$ cat src/rtl/hamming_pkg.sv
// Shared Hamming(7,4) definitions for the nibble link: codeword type, syndrome
// constants and the reference parity/encode functions.
package hamming_pkg;

  localparam int CW_W = 7;

  typedef logic [CW_W-1:0] ham74_cw_t;

  localparam logic [2:0] SYN_OK = 3'b000;
  localparam logic [2:0] SYN_D0 = 3'b111;
  localparam logic [2:0] SYN_D1 = 3'b011;
  localparam logic [2:0] SYN_D2 = 3'b101;
  localparam logic [2:0] SYN_D3 = 3'b110;
  localparam logic [2:0] SYN_P0 = 3'b001;
  localparam logic [2:0] SYN_P1 = 3'b010;
  localparam logic [2:0] SYN_P2 = 3'b100;

  function automatic logic [2:0] ham74_parity(input logic [3:0] d);
    ham74_parity = {d[0] ^ d[2] ^ d[3], d[0] ^ d[1] ^ d[3], d[0] ^ d[1] ^ d[2]};
  endfunction

  function automatic ham74_cw_t ham74_encode(input logic [3:0] d);
    ham74_encode = {ham74_parity(d), d};
  endfunction

endpackage

$ cat src/rtl/hamming74_nibble_dec.sv
// Combinational single-error corrector for one Hamming(7,4) codeword.
// Reports whether a data bit or only a parity bit was repaired.
module hamming74_nibble_dec
  import hamming_pkg::*;
(
  input  ham74_cw_t  cw,
  output logic [3:0] data,
  output logic       dfix,
  output logic       pfix
);

  logic [2:0] syn;

  // Syndrome lookup: flip the indicated data bit, or flag a parity-only hit
  always_comb begin
    syn  = cw[6:4] ^ ham74_parity(cw[3:0]);
    data = cw[3:0];
    dfix = 1'b0;
    pfix = 1'b0;
    case (syn)
      SYN_OK: begin
        data = cw[3:0];
      end
      SYN_D0: begin
        data[0] = ~cw[0];
        dfix    = 1'b1;
      end
      SYN_D1: begin
        data[1] = ~cw[1];
        dfix    = 1'b1;
      end
      SYN_D2: begin
        data[2] = ~cw[2];
        dfix    = 1'b1;
      end
      SYN_D3: begin
        data[3] = ~cw[3];
        dfix    = 1'b1;
      end
      SYN_P0, SYN_P1, SYN_P2: begin
        pfix = 1'b1;
      end
      default: begin
        data = cw[3:0];
      end
    endcase
  end

endmodule

$ cat src/rtl/hamming_word_decoder.sv
// Receive side of the nibble-Hamming link: corrects each codeword, reassembles
// WIDTH-bit words behind a registered valid/ready output and keeps statistics.
module hamming_word_decoder
  import hamming_pkg::*;
#(
  parameter int WIDTH  = 16,
  parameter int BLOCKS = WIDTH / 4,
  parameter int CNT_W  = 16
) (
  input  logic              clk,
  input  logic              reset,
  input  logic              in_valid,
  output logic              in_ready,
  input  ham74_cw_t         in_cw,
  input  logic              in_sof,
  output logic              out_valid,
  input  logic              out_ready,
  output logic [WIDTH-1:0]  out_data,
  output logic [BLOCKS-1:0] out_dmask,
  output logic [BLOCKS-1:0] out_pmask,
  output logic              sync_err,
  input  logic              cnt_clr,
  output logic [CNT_W-1:0]  data_corr_cnt,
  output logic [CNT_W-1:0]  par_corr_cnt
);

  localparam int IDX_W = (BLOCKS > 1) ? $clog2(BLOCKS) : 1;
  localparam logic [IDX_W-1:0] LAST_IDX = IDX_W'(BLOCKS - 1);

  logic [IDX_W-1:0]  idx;
  logic [WIDTH-1:0]  asm_data;
  logic [BLOCKS-1:0] asm_dmask;
  logic [BLOCKS-1:0] asm_pmask;

  logic [3:0]        nib_data;
  logic              nib_dfix;
  logic              nib_pfix;

  logic              accept;
  logic              resync;
  logic              last;
  logic [IDX_W-1:0]  eff_idx;
  logic [IDX_W-1:0]  nxt_idx;
  logic [WIDTH-1:0]  nxt_data;
  logic [BLOCKS-1:0] nxt_dmask;
  logic [BLOCKS-1:0] nxt_pmask;

  hamming74_nibble_dec u_nib_dec (
    .cw   (in_cw),
    .data (nib_data),
    .dfix (nib_dfix),
    .pfix (nib_pfix)
  );

  // The only stall source is a finished word the consumer has not taken yet
  assign in_ready = !out_valid || out_ready;
  assign accept   = in_valid && in_ready;

  // Merge the corrected nibble into the assembly image; an early sof restarts the word
  always_comb begin
    resync    = accept && in_sof && (idx != '0);
    eff_idx   = resync ? '0 : idx;
    last      = (eff_idx == LAST_IDX);
    nxt_idx   = last ? '0 : (eff_idx + IDX_W'(1));
    nxt_data  = resync ? '0 : asm_data;
    nxt_dmask = resync ? '0 : asm_dmask;
    nxt_pmask = resync ? '0 : asm_pmask;
    for (int b = 0; b < BLOCKS; b++) begin
      nxt_data[b*4 +: 4] = (eff_idx == IDX_W'(b)) ? nib_data : nxt_data[b*4 +: 4];
      nxt_dmask[b]       = (eff_idx == IDX_W'(b)) ? nib_dfix : nxt_dmask[b];
      nxt_pmask[b]       = (eff_idx == IDX_W'(b)) ? nib_pfix : nxt_pmask[b];
    end
  end

  // Assembly state and nibble index
  always_ff @(posedge clk or posedge reset) begin
    if (reset) begin
      idx       <= '0;
      asm_data  <= '0;
      asm_dmask <= '0;
      asm_pmask <= '0;
    end else if (accept) begin
      idx       <= nxt_idx;
      asm_data  <= nxt_data;
      asm_dmask <= nxt_dmask;
      asm_pmask <= nxt_pmask;
    end else begin
      idx       <= idx;
      asm_data  <= asm_data;
      asm_dmask <= asm_dmask;
      asm_pmask <= asm_pmask;
    end
  end

  // Output word register: loads on the last nibble, may reload while being consumed
  always_ff @(posedge clk or posedge reset) begin
    if (reset) begin
      out_valid <= 1'b0;
      out_data  <= '0;
      out_dmask <= '0;
      out_pmask <= '0;
    end else if (accept && last) begin
      out_valid <= 1'b1;
      out_data  <= nxt_data;
      out_dmask <= nxt_dmask;
      out_pmask <= nxt_pmask;
    end else if (out_ready) begin
      out_valid <= 1'b0;
    end else begin
      out_valid <= out_valid;
    end
  end

  // Resync pulse and saturating correction statistics (clear has priority)
  always_ff @(posedge clk or posedge reset) begin
    if (reset) begin
      sync_err      <= 1'b0;
      data_corr_cnt <= '0;
      par_corr_cnt  <= '0;
    end else begin
      sync_err <= resync;
      if (cnt_clr) begin
        data_corr_cnt <= '0;
        par_corr_cnt  <= '0;
      end else begin
        if (accept && nib_dfix && !(&data_corr_cnt)) begin
          data_corr_cnt <= data_corr_cnt + CNT_W'(1);
        end else begin
          data_corr_cnt <= data_corr_cnt;
        end
        if (accept && nib_pfix && !(&par_corr_cnt)) begin
          par_corr_cnt <= par_corr_cnt + CNT_W'(1);
        end else begin
          par_corr_cnt <= par_corr_cnt;
        end
      end
    end
  end

endmodule

$ cat config.mk
export PLATFORM = ihp-sg13g2
export DESIGN_NAME = hamming_word_decoder
export DESIGN_NICKNAME = d
export VERILOG_FILES = /design/src/rtl/hamming_pkg.sv /design/src/rtl/hamming74_nibble_dec.sv /design/src/rtl/hamming_word_decoder.sv
export SDC_FILE = /design/constraint.sdc
export NUM_CORES = 1
export LEC_CHECK = 0
export BUFFER_PORTS_ARGS = -buffer_cell sg13g2_buf_2
export CAP_MARGIN = 10
export CORE_MARGIN = 25
export CORE_UTILIZATION = 56
export DETAILED_ROUTE_END_ITERATION = 10
export PLACE_DENSITY = 0.82
export SYNTH_ARGS = -nofsm -noshare
export SYNTH_HDL_FRONTEND = slang
export SYNTH_SLANG_ARGS = --single-unit
$ cat constraint.sdc
create_clock -name clk -period 2.56 [get_ports clk]
set_input_delay 0.512 -clock clk [delete_from_list [all_inputs] [get_ports clk]]
set_output_delay 0.512 -clock clk [all_outputs]
set_load 0.01 [all_outputs]
==> results.txt, run 1 <==
- The flow ran to the end, but the final reports show violations.
- The final reports fail on fanout limit.
- IO Pins: between 70 and 80
- VDD IR-drop max: 4.45 mV
- Crit path DAT: between 2 and 2.5 ns
- The library cell used most frequently in the layout, excluding fill and tap cells, is dfrbpq_1.
- Summed over all layers, the routed wires come to 13200 um.
* Max frequency: 554 MHz
- TritonCTS built the clock tree.
- After routing, the total negative slack on setup checks comes to 0 ns.
- The final layout contains 490 nets.
- Number of DRC violations after detailed-routing iteration 0: 295
* Total setup buffers inserted after CTS: 0
* Initial antenna violation count: 0
- Combinational logic is responsible for roughly 14% of the overall power.
- Mux contribution to synthesized area: roughly 9%
- Top Usage Layer GRT: Metal2
- Type of origin of the critical path: primary input
- Core area: 12100 um2
* Period utilization: 70.5%
- Hold WS: 0.291 ns
- Final-report hold violation count: 0
- The most critical setup path has its endpoint at par_corr_cnt[1].
- Maximum fanout along the worst path: 7
- Worst r2r src: data_corr_cnt[0]
* Switching power: 639 uW
- # Taps: 0
* Via count of the first global-routing pass: 3118
- Yosys reg bits: 78
- After synthesis the cells add up to slightly below 7000 um2.
- Filler Cell Count: approximately 610
- Synthesis handed over a netlist of 375 instances.
- Num CTS Buffers: 17
* Kind of path behind the tightest hold check: reg2reg
- For the pin with the worst max-slew slack, the measured transition is 0.493 ns.
- Fin cells: 477
- Reg clk slew, reported paths: 0.03 ns
* Fraction of the mapped netlist area in compound gates: 10.2%
- Row generation in the floorplan step produced 29 rows.
- Dividing the detail-routed wire length by the instance count gives roughly 28 um.
- Sequential Power Share: 62.2%
- The first global-routing pass estimated around 21000 um of wire.
- The detail route stage leaves a number of antenna-violating nets equal to 0.
- Post-placement cell count: 458
- Global routing consumed, over all layers together, 7.04% of the routing resources.
- The root buffer cell chosen for the clock tree is buf_4.
* Final total power: 3.31 mW
- Nets in the synthesized netlist: ~390
- Fraction of Metal2 tracks used by global routing: 18.1%
- Final antenna diode count: 0
* Reg2reg setup slack: about 0.92 ns
* Hold Buf Count CTS: 0
- Max-Slew Margin vs Limit: 80.3%
- The clock network accounts for 23.6% of the total power.
- Kind of capture point of the worst setup path: flip-flop
- Sequential-to-total area share from yosys stat: a little under three fifths
- Setup violations remaining at the end of the flow were counted as 0.
- Pin count of the biggest net entering global routing: 17
* Reg-to-reg endpoint: data_corr_cnt[7]
* # resized after CTS: 0
- Clock insertion delay at the later pin of the skew report: around 0.33 ns
* Layout area overhead: 16.2%
- CTS HTree Levels: 4
- During placement, the flow inserted port buffers numbering 71.
- For this run the aggregate overflow at the end of global routing stands at 0.
- Averaged over all synthesized cells, the footprint is 18.5 um2.
- On the final layout, the worst clock skew is 0.00432 ns.
- Cell Area, Placed: around 7600 um2
- For this run, global-route usage on Metal4 was measured as 0%.
- DR vias: 2999
- Final weighted congestion of routability-driven global placement: about 0.53
- Startpoint-to-endpoint class of the critical path: in2reg
- After legalization and detailed placement, the total HPWL measured 10600 um.
- Vias per Instance: 6.29
* RSZ-0062 raised after global routing: false
- Routing usage on Metal3: 10.9%
- Die boundary width: 161 um
* Post-synthesis simple-gate area fraction: approximately 18%
- Final Slew Violations: 0
- Start point of the critical path: in_cw[0]
- After layout, the minimum clock period comes to 1.80 ns.
- Post-Layout Inst Area: around 8000 um2
* Max capacitance violation total: 0
- Drt first pass iters: 4
- For the worst flop-to-flop path, the logic depth is 6.
- Synthesis instantiated 28 different standard cells from the library.
* Synth warnings: 1
- The floorplan step defined a die boundary enclosing between 20000 and 30000 um2.
- The number of max-fanout violations in the final report came to 1.
- The floorplan step set the die height to 161 um.
- Most frequent cells in the layout: dfrbpq_1 (78), buf_2 (71), mux2_1 (35)
- The longest clock path from root to sink contains 2 buffers.
- Clk sinks: 78
- Cells with a size suffix above 1 make up 18.7% of the layout.
- Of the total synthesized cell area, the portion taken by XOR and XNOR cells is 4.40%.
- Cell Int Power: around 2.7 mW
- Switching share of power: about a fifth
- Largest family of logic cells by synthesized area: simple AND/OR/NAND/NOR gates
* Power per Cell Area: between 400 and 500 nW/um2
- Remaining design rule violation count: 0
- Required time reported for the critical path endpoint: 2.76 ns
- For this configuration, the core starts out at a cell density of 57.2%.
* Leakage Power: 296 nW
[power by group through the flow]
| stage | clock network, mW | logic, mW | registers, mW |
|---|---|---|---|
| after global placement | 0 | 0.464 | 2.07 |
| final | 0.780 | 0.470 | 2.06 |
| after global routing | 0.842 | 0.522 | 2.08 |
| after detailed placement | 0 | 0.479 | 2.08 |
| after CTS | 0.791 | 0.482 | 2.06 |
| after floorplan | 0 | 0.247 | 2.09 |
[cell type report]
type	instances	area (um2)	share of cell area (%)
multi-input cells	261	2860	35.6
flip-flops and latches	78	3820	47.5
clock inverters	2	10.9	0.135
clock buffers	17	392	4.87
inverters	20	109	1.35
repair buffers	99	847	10.5
[critical path, stage by stage]
cell	delay (ns)
buf_2	0.09
xor2_1	0.17
xnor2_1	0.24
nand3_1	0.25
a221oi_1	0.34
buf_1	0.22
nand3_1	0.11
a21oi_1	0.09
[registers in the layout (all words and copies together) (netlist names)]
signal and flops:
out_data 16, idx 2, sync_err 1, par_corr_cnt 16, data_corr_cnt 16, out_dmask 4, out_pmask 4, asm_dmask 3
asm_pmask 3, asm_data 12, out_valid 1
[routing by layer]
metal	vias to the layer above	wire length [um]
Metal1	1579	-
Metal2	1348	7020
Metal3	72	5750
Metal4	0	453
Metal5	-	0
[how the worst min path moves through the flow]
stage / startpoint / to / slack (ns) / cells past startpoint
2_1_floorplan: asm_data[7] / asm_data[7] / 0.26 / 2
3_3_place_gp: out_pmask[3] / out_pmask[3] / 0.28 / 2
3_5_place_dp: asm_data[7] / asm_data[7] / 0.28 / 2
4_1_cts: asm_data[7] / asm_data[7] / 0.29 / 2
5_1_grt: asm_data[7] / asm_data[7] / 0.30 / 2
6_report: asm_data[7] / asm_data[7] / 0.29 / 2
[through the flow]
step | worst slack (ns) | utilization [%]
6_report | 0.756 | 66.5
5_1_grt | 0.619 | 66.5
4_1_cts | 0.788 | 66.5
3_5_place_dp | 0.452 | 63.1
3_3_place_gp | 0.515 | 63.1
2_1_floorplan | 0.486 | -
[Yosys cell counts]
master / n / share of area, %
dfrbpq_1: 78 / 55
mux2_1: 35 / 9.2
o21ai_1: 29 / 3.8
nor2_1: 28 / 2.9
nand2_1: 21 / 2.2
a21oi_1: 20 / 2.6
inv_1: 20 / 1.6
nand3_1: 19 / 2.5
xnor2_1: 17 / 3.6
nor2b_1: 14 / 1.8
a21o_1: 13 / 2.4
and2_1: 13 / 1.7
buf_1: 13 / 1.4
nand4_1: 11 / 1.7
nor3_1: 6 / 0.79
a22oi_1: 5 / 0.78
nand2b_1: 5 / 0.66
nor4_1: 5 / 0.79
and4_1: 4 / 0.84
or3_1: 4 / 0.73
xor2_1: 4 / 0.84
a221oi_1: 3 / 0.63
buf_2: 2 / 0.26
or2_1: 2 / 0.26
and4_2: 1 / 0.24
buf_4: 1 / 0.21
nand3b_1: 1 / 0.18
or4_1: 1 / 0.21
[cell families (layout without fill, tap and decap cells)]
group	Yosys count	after routing
AO/OA/AOI/OAI	70	70
XOR/XNOR	21	21
buffers and inverters	36	138
flip-flops	78	78
multiplexers	35	35
AND/OR/NAND/NOR	135	135
(Power assumes the default switching activity.)
==> run 2, diff against run 1 <==
clock period = 1.8 ns   (was 2.56 ns; I/O delays follow)
==> results.txt, run 2 (synthesis results as in run 1) <==
* Kind of path behind the tightest hold check: in2reg
* Final antenna diode count: 0 (unchanged)
- Origin of the worst min-delay path: cnt_clr
- The number of max-capacitance violations reported came to 0 (unchanged).
* Area taken by flip-flops and latches: 3820 um2 (unchanged)
- Crit path DAT: 1.73 ns (-0.28 ns)
- Core Rows: 29 (unchanged)
* VDD IR-drop max: 5.82 mV (+31%)
- Max-fanout violation count: 1 (unchanged)
* Leakage Power: 295 nW (-0.27%)
* Area used by multi-input combinational logic: 2860 um2 (unchanged)
- Drt first pass iters: 4 (unchanged)
* Clock tree from TritonCTS: built
- The detailed placement HPWL is 10800 um (+2.1%).
* Final core utilization: 67.5% (+1.0 points)
- Number of buffers on the longest clock path: 2 (unchanged)
- Worst r2r src: data_corr_cnt[0]
* Post-detailed-routing wire length: 13400 um (+1.5%)
- The inserted tap cell count is 0 (unchanged).
- The core box area came to 12100 um2 (unchanged).
- The I/O pin count was 72 (unchanged).
- The TritonCTS buffer count came to 17 (unchanged).
* Remaining design rule violation count: 0 (unchanged)
* RSZ-0062 raised after global routing: false
- Timing would allow up to 662 MHz.
- Kind of capture point of the worst setup path: flip-flop
* Total setup buffers inserted after CTS: 0 (unchanged)
- Input/output buffers: 71 (unchanged)
* Initial antenna violation count: 0 (unchanged)
- Reg-to-reg endpoint: data_corr_cnt[12]
- The length in cells of the worst reg-to-reg path came to 6 (unchanged).
* Vias per Instance: 6.30 (+0.25%)
* Pin count of the biggest net entering global routing: 17 (unchanged)
* Worst Skew: 0.00327 ns (-0.00105 ns)
- The clock input transition at the sequential cells of the worst setup and hold paths came to 0.03 ns (about the same).
- Run status: finished, violations left
* Required time reported for the critical path endpoint: 2.02 ns (-0.74 ns)
- The number of gates resized after CTS is 0 (unchanged).
- Reg2reg setup slack: 0.29 ns (-0.63 ns)
* Hold Buf Count CTS: 0 (unchanged)
* Min Tclk post-route: 1.51 ns
* Final-report hold violation count: 0 (unchanged)
- The worst setup path is launched from a flip-flop.
* Share of post-route cells with drive strength above 1: 18.5% (-0.16 points)
- Clk sinks: 78 (unchanged)
* Hold path endpoint: data_corr_cnt[4]
* Master cell of the clock root buffer: buf_4
* Routed WL per cell: 27.3 um (-1.6%)
- Vertical die dimension: 161 um (unchanged)
- The aggregate global-route resource usage is 7.19% (+0.16 points).
- Tightest Pin Transition: 0.497 ns (+0.00419 ns)
- Final total power: 4.73 mW (+43%)
* Largest registers ranked by flip-flop count: data_corr_cnt (16), out_data (16), par_corr_cnt (16)
- Die Area: 26000 um2 (unchanged)
- The critical-path maximum fanout was 5 (-2).
* Setup violations, final: 0 (unchanged)
- The via total after detailed routing is 3101 (+3.4%).
* Final Slew Violations: 0 (unchanged)
- The setup path with the least slack is of type reg2reg.
- The number of DRC markers in iteration 0 came to 234 (-21%).
- Max-Slew Margin vs Limit: 80.2% (-0.17 points)
* Starting density of the core: 57.2% (unchanged)
- Leading cell type in the layout, fill and taps excluded: dfrbpq_1
- Clock insertion delay at the later pin of the skew report: 0.34 ns (about the same)
* Die boundary width: 161 um (unchanged)
- The number of cells on the worst hold path is 2 (unchanged).
* Power per Cell Area: 579 nW/um2 (+41%)
- Leaving out fill and tap cells, the most frequent cells in the layout are dfrbpq_1 (78), buf_2 (71), buf_1 (42).
- GRT Residual Overflow: 0 (unchanged)
* Final weighted congestion of routability-driven global placement: 0.518 (-1.6%)
- Violated checks: fanout limit
- The post-detailed-route count of antenna-violating nets was 0 (unchanged).
- The final hold slack was 0.182 ns (-0.110 ns).
- Filler Cell Count: 583 (-4.1%)
- Compared with the post-synthesis result, the final layout area differs by 18.1%.
- Via count of the first global-routing pass: 3215 (+3.1%)
- In the finished design, the share of the clock period the worst path needs comes to 83.9%.
- Wire length of the first global-routing pass: 21200 um (+2.4%)
- CTS HTree Levels: 4 (unchanged)
- The final net count is 505 (+3.1%).
## run 2: cell types whose count changed in the layout (fill, tap and decap cells not counted), sizes merged
cell  change
buf      +15
## run 2: final cells by class
cell class / instances / share of cell area [%]
multi-input cells: 261 / 35.1
flip-flops and latches: 78 / 46.8
clock inverters: 2 / 0.133
inverters: 20 / 1.35
clock buffers: 17 / 4.80
repair buffers: 114 / 11.9
## run 2: through the flow
step / setup WS, ns / TNS, ns / area (um2) / instances
2_1_floorplan: 0.205 / 0 / 6920 / 375
6_report: 0.289 / 0 / 8170 / 492
3_5_place_dp: -0.0171 / -0.0171 / 7770 / 473
5_1_grt: 0.156 / 0 / 8170 / 492
4_1_cts: 0.297 / 0 / 8170 / 492
3_3_place_gp: 0.0893 / 0 / 7770 / 473
## run 2: how the worst max path moves through the flow
stage | startpoint | endpoint | slack (ns)
floorplan | in_cw[1] | par_corr_cnt[10] | 0.21
global placement | in_cw[3] | par_corr_cnt[1] | 0.09
detailed placement | in_cw[3] | par_corr_cnt[9] | -0.02
CTS | data_corr_cnt[0] | data_corr_cnt[12] | 0.30
global route | data_corr_cnt[0] | data_corr_cnt[12] | 0.16
finish | data_corr_cnt[0] | data_corr_cnt[12] | 0.29
## run 2: layer usage
metal	global-route usage, %	part of all wire (%)	routed length (um)
Metal2	18.7	54	7290
Metal4	0.122	3.0	398
Metal5	0	0.0075	1
Metal3	10.9	43	5730
## run 2: report_power, final
| part | internal, mW | switching (mW) |
|---|---|---|
| clock network | 0.673 | 0.436 |
| logic | 0.340 | 0.353 |
| registers | 2.81 | 0.123 |
| total | 3.82 | 0.912 |
## run 2: critical path, stage by stage (launching register included)
cell,delay [ns]
dfrbpq_1,0.23
nand4_1,0.21
nor3_1,0.31
and2_1,0.20
nand4_1,0.13
nor3_1,0.14
mux2_1,0.18
